$ cat config.mk
export PLATFORM = asap7
export DESIGN_NAME = rr_display_arbiter
export DESIGN_NICKNAME = d
export VERILOG_FILES = /design/src/rtl/display_pkg.sv /design/src/rtl/rr_pick.sv /design/src/rtl/rr_display_arbiter.sv
export SDC_FILE = /design/constraint.sdc
export NUM_CORES = 1
export LEC_CHECK = 0
export ABC_AREA = 1
export BUFFER_PORTS_ARGS = -buffer_cell BUFx4_ASAP7_75t_R
export CAP_MARGIN = 20
export CORE_ASPECT_RATIO = 1.1
export CORE_MARGIN = 1
export CORE_UTILIZATION = 40
export CORNER = WC
export DETAILED_ROUTE_END_ITERATION = 6
export GPL_TIMING_DRIVEN = 1
export PLACE_DENSITY = 0.74
export SLEW_MARGIN = 20
export SYNTH_ARGS = -nofsm -noshare
export SYNTH_HDL_FRONTEND = slang
export SYNTH_HIERARCHICAL = 1
export SYNTH_MINIMUM_KEEP_SIZE = 0
export SYNTH_SLANG_ARGS = --single-unit
$ cat constraint.sdc
# times in ps, capacitances in fF
create_clock -name clk -period 700 [get_ports clk]
set_input_delay 140 -clock clk [delete_from_list [all_inputs] [get_ports clk]]
set_output_delay 140 -clock clk [all_outputs]
set_load 1 [all_outputs]
$ cat src/rtl/display_pkg.sv
// rtl/display_pkg.sv - shared constants and helpers for the display path
package display_pkg;

    localparam int DISPLAY_DATA_W = 8;

    // Index width that never collapses to zero, so a 1-client build still has a port.
    function automatic int clog2_min1(input int n);
        return (n <= 2) ? 1 : $clog2(n);
    endfunction

endpackage

$ cat src/rtl/rr_pick.sv
// rtl/rr_pick.sv - combinational rotating-priority picker
module rr_pick
    import display_pkg::*;
#(
    parameter int N = 4,
    localparam int PTR_W = clog2_min1(N)
) (
    input  logic [N-1:0]     req,
    input  logic [PTR_W-1:0] ptr,
    output logic [N-1:0]     grant_onehot,
    output logic [PTR_W-1:0] grant_idx,
    output logic             any
);

    logic [2*N-1:0] req2;
    logic [2*N-1:0] masked;

    // Doubling the request vector turns the wrap-around search into a plain
    // lowest-set-bit search over bits at or above ptr.
    always_comb begin
        req2         = {req, req};
        masked       = '0;
        grant_idx    = '0;
        grant_onehot = '0;
        any          = 1'b0;
        for (int j = 0; j < 2 * N; j++) begin
            masked[j] = req2[j] && (j >= int'(ptr));
        end
        for (int j = 2 * N - 1; j >= 0; j--) begin
            if (masked[j]) begin
                any       = 1'b1;
                grant_idx = PTR_W'((j >= N) ? (j - N) : j);
            end
        end
        for (int i = 0; i < N; i++) begin
            grant_onehot[i] = any && (grant_idx == PTR_W'(i));
        end
    end

endmodule

$ cat src/rtl/rr_display_arbiter.sv
// rtl/rr_display_arbiter.sv - round-robin merge of client channels into the display register
module rr_display_arbiter
    import display_pkg::*;
#(
    parameter int NUM_CLIENTS = 4,
    parameter int DATA_W      = DISPLAY_DATA_W,
    localparam int SRC_W      = clog2_min1(NUM_CLIENTS)
) (
    input  logic                          clk,
    input  logic                          rst,
    input  logic [NUM_CLIENTS*DATA_W-1:0] client_data,
    input  logic [NUM_CLIENTS-1:0]        client_valid,
    output logic [NUM_CLIENTS-1:0]        client_ready,
    input  logic [NUM_CLIENTS-1:0]        client_en,
    output logic                          disp_valid,
    input  logic                          disp_ready,
    output logic [DATA_W-1:0]             disp_data,
    output logic [SRC_W-1:0]              disp_src
);

    logic [SRC_W-1:0]       ptr_q, ptr_d;
    logic                   disp_valid_q, disp_valid_d;
    logic [DATA_W-1:0]      disp_data_q, disp_data_d;
    logic [SRC_W-1:0]       disp_src_q, disp_src_d;

    logic [NUM_CLIENTS-1:0] req;
    logic [NUM_CLIENTS-1:0] grant_onehot;
    logic [SRC_W-1:0]       grant_idx;
    logic                   any;
    logic                   load;

    assign req = client_valid & client_en;

    rr_pick #(
        .N (NUM_CLIENTS)
    ) u_pick (
        .req          (req),
        .ptr          (ptr_q),
        .grant_onehot (grant_onehot),
        .grant_idx    (grant_idx),
        .any          (any)
    );

    always_comb begin
        load         = !disp_valid_q || disp_ready;
        ptr_d        = ptr_q;
        disp_valid_d = disp_valid_q;
        disp_data_d  = disp_data_q;
        disp_src_d   = disp_src_q;
        // rst gates the handshake so no client sees a consume while the register is cleared.
        client_ready = (load && any && !rst) ? grant_onehot : '0;
        if (load) begin
            disp_valid_d = any;
            if (any) begin
                disp_data_d = client_data[int'(grant_idx)*DATA_W +: DATA_W];
                disp_src_d  = grant_idx;
                ptr_d       = (int'(grant_idx) == NUM_CLIENTS - 1) ? '0 : grant_idx + SRC_W'(1);
            end
        end
    end

    always_ff @(posedge clk or posedge rst) begin
        if (rst) begin
            ptr_q        <= '0;
            disp_valid_q <= 1'b0;
            disp_data_q  <= '0;
            disp_src_q   <= '0;
        end else begin
            ptr_q        <= ptr_d;
            disp_valid_q <= disp_valid_d;
            disp_data_q  <= disp_data_d;
            disp_src_q   <= disp_src_d;
        end
    end

    assign disp_valid = disp_valid_q;
    assign disp_data  = disp_data_q;
    assign disp_src   = disp_src_q;

endmodule

## Word-level counts from Yosys, hierarchy flattened

Index checks and enable logic that the tools add are counted.

| word-level totals | value |
|---|---|
| word-level logic and storage cells | 44 |
| register bits | 13 |
| output and inout port bits | 15 |
| input port bits | 43 |

| cells by class | value |
|---|---|
| magnitude comparators | 3 |
| mux-type cells | 16 |
| add/sub/neg operators | 1 |
| bitwise logic cells | 1 |
| reductions and logical operators | 14 |
| eq/ne operators | 4 |
| shifts and indexed selects | 1 |

Operator list:

| kind | count |
|---|---|
| 32-bit by 6-bit indexed part select with 8-bit output | 1 |
| 2-bit 2-to-1 mux | 8 |
| 1-bit logical AND | 9 |
| 1-bit 2-to-1 mux | 7 |
| 4-bit bitwise AND | 1 |
| 2-bit by 1-bit equality test with 1-bit output (second input constant) | 2 |
| 2-bit equality test (second input constant) | 2 |
| 1-bit by 2-bit >= comparator with 1-bit output (first input constant) | 2 |
| 4-bit 2-to-1 mux | 1 |
| 2-bit by 1-bit adder with 2-bit output (second input constant) | 1 |
| 2-bit >= comparator (first input constant) | 1 |
| 1-bit zero test | 2 |
| 2-bit zero test | 1 |
| 2-bit AND reduction | 1 |
| 1-bit logical OR | 1 |

## Longest topological paths before layout

Gate-level depths: netlist of run 1.

| logic depth | value |
|---|---|
| depth after elaboration | 11 |
| depth in mapped cells | 14 |
| gate-level depth less buffers | 12 |

## Cells and area by module

The synthesis of run 1 kept the hierarchy.

Modules (own cells, without submodules):

| module | seq. area each (µm²) | cells each | times used | area an instance (µm²) |
|---|---|---|---|---|
| rr_display_arbiter | 4.928 | 120 | 1 | 15.032 |
| rr_pick | 0.000 | 27 | 1 | 2.362 |

## Least setup slack after synthesis of run 1

Ideal clock, no wire load.

| timing path | value |
|---|---|
| path kind | input to output |
| from | input client_valid[1] |
| to | output client_ready[0] |
| path buffers | 1 |
| required time | 560.0 ps |
| stages | 7 |
| data arrival time | 384.3 ps |
| path slack | 175.7 ps |
| cell sequence | AND2x2 -> INVx1 -> NAND3x1 -> OAI21x1 -> INVx3 -> BUFx12f -> AND3x1 |

| between the ends | value |
|---|---|
| word-level cells in the longest chain between the ends | 10 |
| elaborated cells between the ends (all ways) | 19 |
| those cells by class | 13 x mux; 1 x bitwise; 5 x reduce/logical |

Ends and longest elaborated chain:

| item | RTL line | text |
|---|---|---|
| start, declared | rr_display_arbiter.sv:12 | `input logic [NUM_CLIENTS-1:0] client_valid,` |
| 4-bit bitwise AND (*) | rr_display_arbiter.sv:32 | `assign req = client_valid & client_en;` |
| 1-bit 2-to-1 mux (4 in a row) | rr_pick.sv:30 | `if (masked[j]) begin` |
| 1-bit 2-to-1 mux (*) (2 in a row) | rr_pick.sv:30 |  |
| net any | rr_display_arbiter.sv:29 | `logic any;` |
| 1-bit logical AND (2 in a row) | rr_display_arbiter.sv:51 | `client_ready = (load && any && !rst) ? grant_onehot : '0;` |
| 4-bit 2-to-1 mux (*) | rr_display_arbiter.sv:51 |  |
| end, declared | rr_display_arbiter.sv:13 | `output logic [NUM_CLIENTS-1:0] client_ready,` |

The timed path passes the listed nets; every way through them passes the cells marked *.

## Worst setup path in the final report of run 1

| timing path | value |
|---|---|
| from | input client_en[1] |
| to | output client_ready[3] |

| between the ends | value |
|---|---|
| word-level cells in the longest chain between the ends | 10 |
| elaborated cells between the ends (all ways) | 19 |
| those cells by class | 1 x eq/ne; 13 x mux; 1 x bitwise; 4 x reduce/logical |

Ends and longest elaborated chain:

| item | RTL line | text |
|---|---|---|
| start, declared | rr_display_arbiter.sv:14 | `input logic [NUM_CLIENTS-1:0] client_en,` |
| 4-bit bitwise AND (*) | rr_display_arbiter.sv:32 |  |
| net req[1] | rr_display_arbiter.sv:26 | `logic [NUM_CLIENTS-1:0] req;` |
| 1-bit 2-to-1 mux (4 in a row) | rr_pick.sv:30 |  |
| 1-bit 2-to-1 mux (*) (2 in a row) | rr_pick.sv:30 |  |
| net any | rr_display_arbiter.sv:29 |  |
| 1-bit logical AND (2 in a row) | rr_display_arbiter.sv:51 |  |
| 4-bit 2-to-1 mux (*) | rr_display_arbiter.sv:51 |  |

Marks and branches as above.

==> run summary, run 1 <==
RR Startpoint - ptr_q[0]$_DFFE_PP0P_
Total Wirelength - 345 um
CP endpoint kind - primary output
DRT antenna net count - 0
crit path DAT - 436 ps
Critical path buffers and inverters - 4
Root Buffer - BUFx2
Port-buffer cells - 57
die area - 73.9 um^2
CTS H-tree lvls - 1
worst hold start - ptr_q[0]$_DFFE_PP0P_
syn avg cell area - 0.118 um^2
Worst Tran Pin Value - 136 ps
clock sinks - 13
slew margin rel. - 57.6%
Final Max Slew Viols - 0
Nets - 261
Leak Pwr - 259 nW
DRC violations left - 0
antenna fix cells - 0
# setup viols final - 0
I/O pin cnt - 58
Mapped Area - 17.4 um^2
CTS resizes - 0
Via Count - 1365
dpl hpwl - 297 um
Seq/Total Area, Yosys - 28.3%
slowest cell on the critical path - NAND3x1
M4 Use GR - 3.06%
crit start category - input port
# rows - 25
#FFs+latches synth - 13
Die X - 8.29 um
Yosys top cell area share - 28.3%
DR iter-0 viols - 22
clock-pin slew on the worst setup and hold paths - 35 ps
synthesized netlist cell count - 147
top cells by area, synth - DFFASRHQNx1, OAI21x1, NOR2x1
drt pass-1 iters - 2
DR WL/cell - 1.29 um
number of fill cells - 259
family with the most delay on the worst path - buffers and inverters
CTS Buf Count - 3
worst-path fanout max - 13
fmax - 1730 MHz
largest net degree at the start of global routing - 18
Synthesis Warnings - 33
TNS Setup - 0 ps
Synth cell types - 21
Fin. Hold Viols - 0
Layout Skew - 4.25 ps
Worst VDD drop - 0.776 mV
vias in the first global route - 1473
share of post-route cells with drive strength above 1 - 40.6%
# Max-Cap Violations - 0
M3 usage - 12.0%
area of the core - 41.9 um^2
P&R area growth vs syn - 42.1%
Multi-input gate area - 10.2 um^2
vias per cell - 5.11
max incr delay on CP - 49 ps
M2 Track Usage GR - 12.0%
power per standard cell area - 3740 mW/mm^2
minimum clock period - 576 ps
Die Y - 8.92 um
CP Class - input port to primary output
Tot GR Track Use - 6.18%
Post-CTS Setup Inserts - 0
first-pass GRT wire length - 589 um
routability cong. - 0.478
final worst path period share - 82.4%
Clock Latency Late Sink - 60 ps
WP data required - 560 ps
FF+latch area - 4.93 um^2
starting density of the core - 41.5%
grt ovf - 0
CTS tree - done
cell taking the most area after synthesis - DFFASRHQNx1
Hold Path Class - flop to flop
critical path's most frequent cell - BUFx4
worst hold margin - 83.7 ps
Hold Buf Count CTS - 0
outcome - finished clean
worst setup path start - client_en[1]
GR peak layer - M2
crit-path cells - BUFx4 -> AND2x2 -> INVx1 -> NAND3x1 -> OAI21x1 -> INVx3 -> AND3x1 -> BUFx4
Max clock buf depth - 2
RSZ-0062 raised after global routing - no
[stage by stage]
| stage | worst slack (ps) | power [mW] | instances | cell area, um^2 | utilization, % |
|---|---|---|---|---|---|
| 4_1_cts | 125 | 0.0936 | 267 | 24.7 | 59.0 |
| 6_report | 124 | 0.0924 | 267 | 24.7 | 59.0 |
| 5_1_grt | 111 | 0.0970 | 267 | 24.7 | 59.0 |
| 3_5_place_dp | 112 | 0.0838 | 263 | 24.4 | 58.3 |
| 3_3_place_gp | 113 | 0.0835 | 263 | 24.4 | 58.3 |
| 2_1_floorplan | 176 | 0.0698 | 159 | 17.9 | - |
[worst paths after layout]
path / slack [ps] / endpoint / cells past startpoint
worst max-delay path: 124 / client_ready[3] / 8
worst min-delay path: 84 / ptr_q[0]$_DFFE_PP0P_ / 1
worst max register to register: 177 / disp_data[1]$_DFFE_PP0P_ / 11
worst min register to register: 84 / ptr_q[0]$_DFFE_PP0P_ / 1
max in group asynchronous: 495 / disp_data[4]$_DFFE_PP0P_ / 3
min in group asynchronous: 103 / disp_data[6]$_DFFE_PP0P_ / 2
[power breakdown]
group / switching [mW] / total [mW] / internal, mW
combinational: 0.0288 / 0.0563 / 0.0273
clock: 0.00529 / 0.00980 / 0.00451
sequential: 0.00228 / 0.0263 / 0.0240
total: 0.0364 / 0.0924 / 0.0558
[layout make-up]
class | instances | share of cell area (%)
tie | 13 | 2.30
inverter | 24 | 4.66
timing repair buffer | 61 | 24.7
clock buffer | 4 | 1.18
sequential | 13 | 19.9
tap | 50 | 5.90
multi-input combinational | 102 | 41.3
[layout by cell type, fill, tap and decap left out]
master	count
AND3x1	4
BUFx2	8
OR3x1	1
BUFx4	57
AND2x2	12
INVx6	1
XOR2x2	1
OA21x2	8
INVx1	22
INVx3	1
OAI21x1	22
TIEHIx1	13
NAND2x1	18
NAND3x1	1
DFFASRHQNx1	13
AO21x1	3
AOI21x1	13
NOR2x1	19
[worst reg2reg max path: stages, from the launching register on]
cell and delay [ps]:
DFFASRHQNx1 104, INVx1 30, INVx1 26, NAND2x1 29, NOR2x1 28, INVx1 25
OAI21x1 23, INVx1 38, BUFx2 89, OA21x2 69, OAI21x1 19, AOI21x1 18
[per-layer routing]
layer / share of wire (%) / routed length, um
M7: 0 / 0
M6: 0 / 0
M5: 8.7 / 30
M4: 10 / 36
M3: 44 / 153
M2: 36 / 124
[registers in the layout (all words and copies together), names as in the netlist]
signal	cells
disp_data	8
disp_src	2
ptr_q	2
disp_valid	1
[kinds of logic (layout without fill, tap and decap cells)]
logic type      Yosys count  after routing  share of synthesized area [%]
simple gates             55             55                           28.1
xor+xnor                  1              1                          0.922
compound gates           46             46                           29.7
flops                    13             13                           28.3
other cells               1             13                          0.251
buf+inv                  31             89                           12.7
[cells in the mapped netlist]
cell type     n
BUFx4f        2
AND3x1        4
INVx3         1
BUFx6f        2
AOI21x1      13
OR3x1         1
NOR2x1       19
XOR2x2        1
BUFx10        1
AO21x1        3
DFFASRHQNx1  13
TIEHIx1       1
NAND3x1       1
NAND2x1      18
AND2x2       12
INVx6         1
OA21x2        8
OAI21x1      22
BUFx12f       1
INVx1        22
BUFx2         1
Power figures use the tool's default switching activity.
==> run 2, diff against run 1 <==
--- a/config.mk
+++ b/config.mk
@@ -14,7 +14,7 @@
 export CORNER = WC
 export DETAILED_ROUTE_END_ITERATION = 6
 export GPL_TIMING_DRIVEN = 1
-export PLACE_DENSITY = 0.74
+export PLACE_DENSITY = 0.76
 export SLEW_MARGIN = 20
 export SYNTH_ARGS = -nofsm -noshare
 export SYNTH_HDL_FRONTEND = slang
==> constraint.sdc (replaced) <==
# times in ps, capacitances in fF
create_clock -name clk -period 495 [get_ports clk]
set_input_delay 99 -clock clk [delete_from_list [all_inputs] [get_ports clk]]
set_output_delay 99 -clock clk [all_outputs]
set_load 1 [all_outputs]
==> run 2 against run 1 <==
Against the previous run:
- the run now ends with setup timing unresolved
- critical path depth unchanged
- cell count is 4.9% higher
- combinational power increased by 53%
- final area is 4.8% higher
- clock power up 46%
==> run summary, run 2 (synthesis gave the netlist of run 1 again) <==
Die Y - 8.92 um
CP Class - flop to primary output
DR WL/cell - 1.34 um
TNS Setup - -7.13 ps
combinational cell fraction of total power - 62.6%
worst-path fanout max - 5
I/O pin cnt - 58
# Max-Cap Violations - 0
die area - 73.9 um^2
area of the core - 41.9 um^2
Hold Path Class - input port to flop
CTS Buf Count - 3
worst hold start - disp_ready
clock sinks - 13
Root Buffer - BUFx2
DR iter-0 viols - 9
power per standard cell area - 5310 mW/mm^2
commonest non-fill, non-tap cell in the layout - BUFx4
vias per cell - 5.15
# rows - 25
first-pass GRT wire length - 652 um
Fin. Hold Viols - 0
CTS H-tree lvls - 1
max reg flops - 8
DRC violations left - 0
Clock Latency Late Sink - 61 ps
# setup viols final - 2
number of fill cells - 243
slew margin rel. - 67.0%
worst setup margin - -4.02 ps
minimum clock period - 499 ps
Leak Pwr - 279 nW
Reg2Reg Setup Slack - 34 ps
clock power share - 10.4%
failing checks - setup timing
Final Total Pwr - 0.138 mW
Min-Delay Path Depth - 2
CP endpoint kind - primary output
Worst VDD drop - 1.23 mV
sw frac - 39.4%
Layout Skew - 4.40 ps
Final Max Slew Viols - 0
Seq pwr share - 27.0%
dpl hpwl - 322 um
drt pass-1 iters - 2
Total Wirelength - 376 um
vias in the first global route - 1540
Tot GR Track Use - 6.97%
RR Startpoint - ptr_q[0]$_DFFE_PP0P_
Nets - 274
final worst path period share - 101%
Worst Tran Pin Value - 106 ps
WP data required - 396 ps
Internal - 0.0832 mW
antenna fix cells - 0
largest net degree at the start of global routing - 18
share of post-route cells with drive strength above 1 - 45.2%
outcome - complete, but fails checks
crit path DAT - 400 ps
R2R cell count - 12
pre-CTS setup slack - -16.0 ps
Port-buffer cells - 57
RSZ-0062 raised after global routing - yes
most frequent cells in the layout - BUFx4, OAI21x1, INVx1
CTS tree - done
Net Sw Power - 0.0541 mW
Die X - 8.29 um
P&R area growth vs syn - 48.9%
Max clock buf depth - 2
fmax - 2000 MHz
r2r endpoint - disp_data[7]$_DFFE_PP0P_
routability cong. - 0.488
clock-pin slew on the worst setup and hold paths - 37 ps
starting density of the core - 41.5%
Via Count - 1441
hold endpoint - disp_valid$_DFFE_PP0P_
crit start category - flop
grt ovf - 0
DRT antenna net count - 0
[run 2: layout make-up]
cell class	count	area, um^2	area share, %
multi-input combinational	102	10.3	39.6
timing repair buffer	74	7.20	27.8
tie	13	0.569	2.20
clock buffer	4	0.292	1.13
inverter	24	1.18	4.56
sequential	13	4.93	19.0
tap	50	1.46	5.63
[run 2: timing repair]
action	CTS	global route
setup buffers	3	0
endpoints found under the setup margin	4	4
pin swaps	5	1
hold buffers	0	0
resized for setup	6	2
[run 2: worst max-delay path by stage]
stage / startpoint / endpoint / slack, ps / depth (start not counted)
after floorplan: client_valid[1] / disp_data[0]$_DFFE_PP0P_ / 27 / 12
after global placement: client_valid[1] / client_ready[3] / -14 / 9
after detailed placement: client_valid[1] / client_ready[3] / -16 / 9
after CTS: ptr_q[0]$_DFFE_PP0P_ / client_ready[3] / -6 / 8
after global routing: ptr_q[0]$_DFFE_PP0P_ / client_ready[3] / -21 / 8
final: ptr_q[0]$_DFFE_PP0P_ / client_ready[3] / -4 / 8
[run 2: through the flow]
stage | hold WS, ps | cells | instance area [um^2] | util, %
finish | 53.4 | 280 | 25.9 | 61.8
global route | 51.6 | 280 | 25.9 | 61.8
global placement | 84.4 | 273 | 25.2 | 60.2
CTS | 51.6 | 280 | 25.9 | 61.7
floorplan | 81.1 | 159 | 17.9 | -
detailed placement | 85.0 | 273 | 25.2 | 60.2
[run 2: critical path: stages (launching register included)]
cell and delay, ps:
DFFASRHQNx1 98, INVx1 29, INVx2 22, NAND2x2 24
AOI21x1 20, AOI21x1 40, AND2x2 39, AND3x1 39
BUFx4f 27
[run 2: routing by layer]
layer  global-route usage [%]  vias up  wire, um
M4                       3.17       32        40
M3                       14.1       80       181
M7                          0        -         0
M5                       3.45        0        29
M6                          0        0         0
M1                          -      613         -
M2                       13.3      716       126
[run 2: power groups by stage]
| stage | clock network (mW) | registers [mW] | logic (mW) |
|---|---|---|---|
| global placement | 0 | 0.0379 | 0.0835 |
| global route | 0.0154 | 0.0376 | 0.0913 |
| finish | 0.0143 | 0.0372 | 0.0861 |
| floorplan | 0 | 0.0375 | 0.0612 |
| detailed placement | 0 | 0.0381 | 0.0840 |
| CTS | 0.0147 | 0.0373 | 0.0868 |
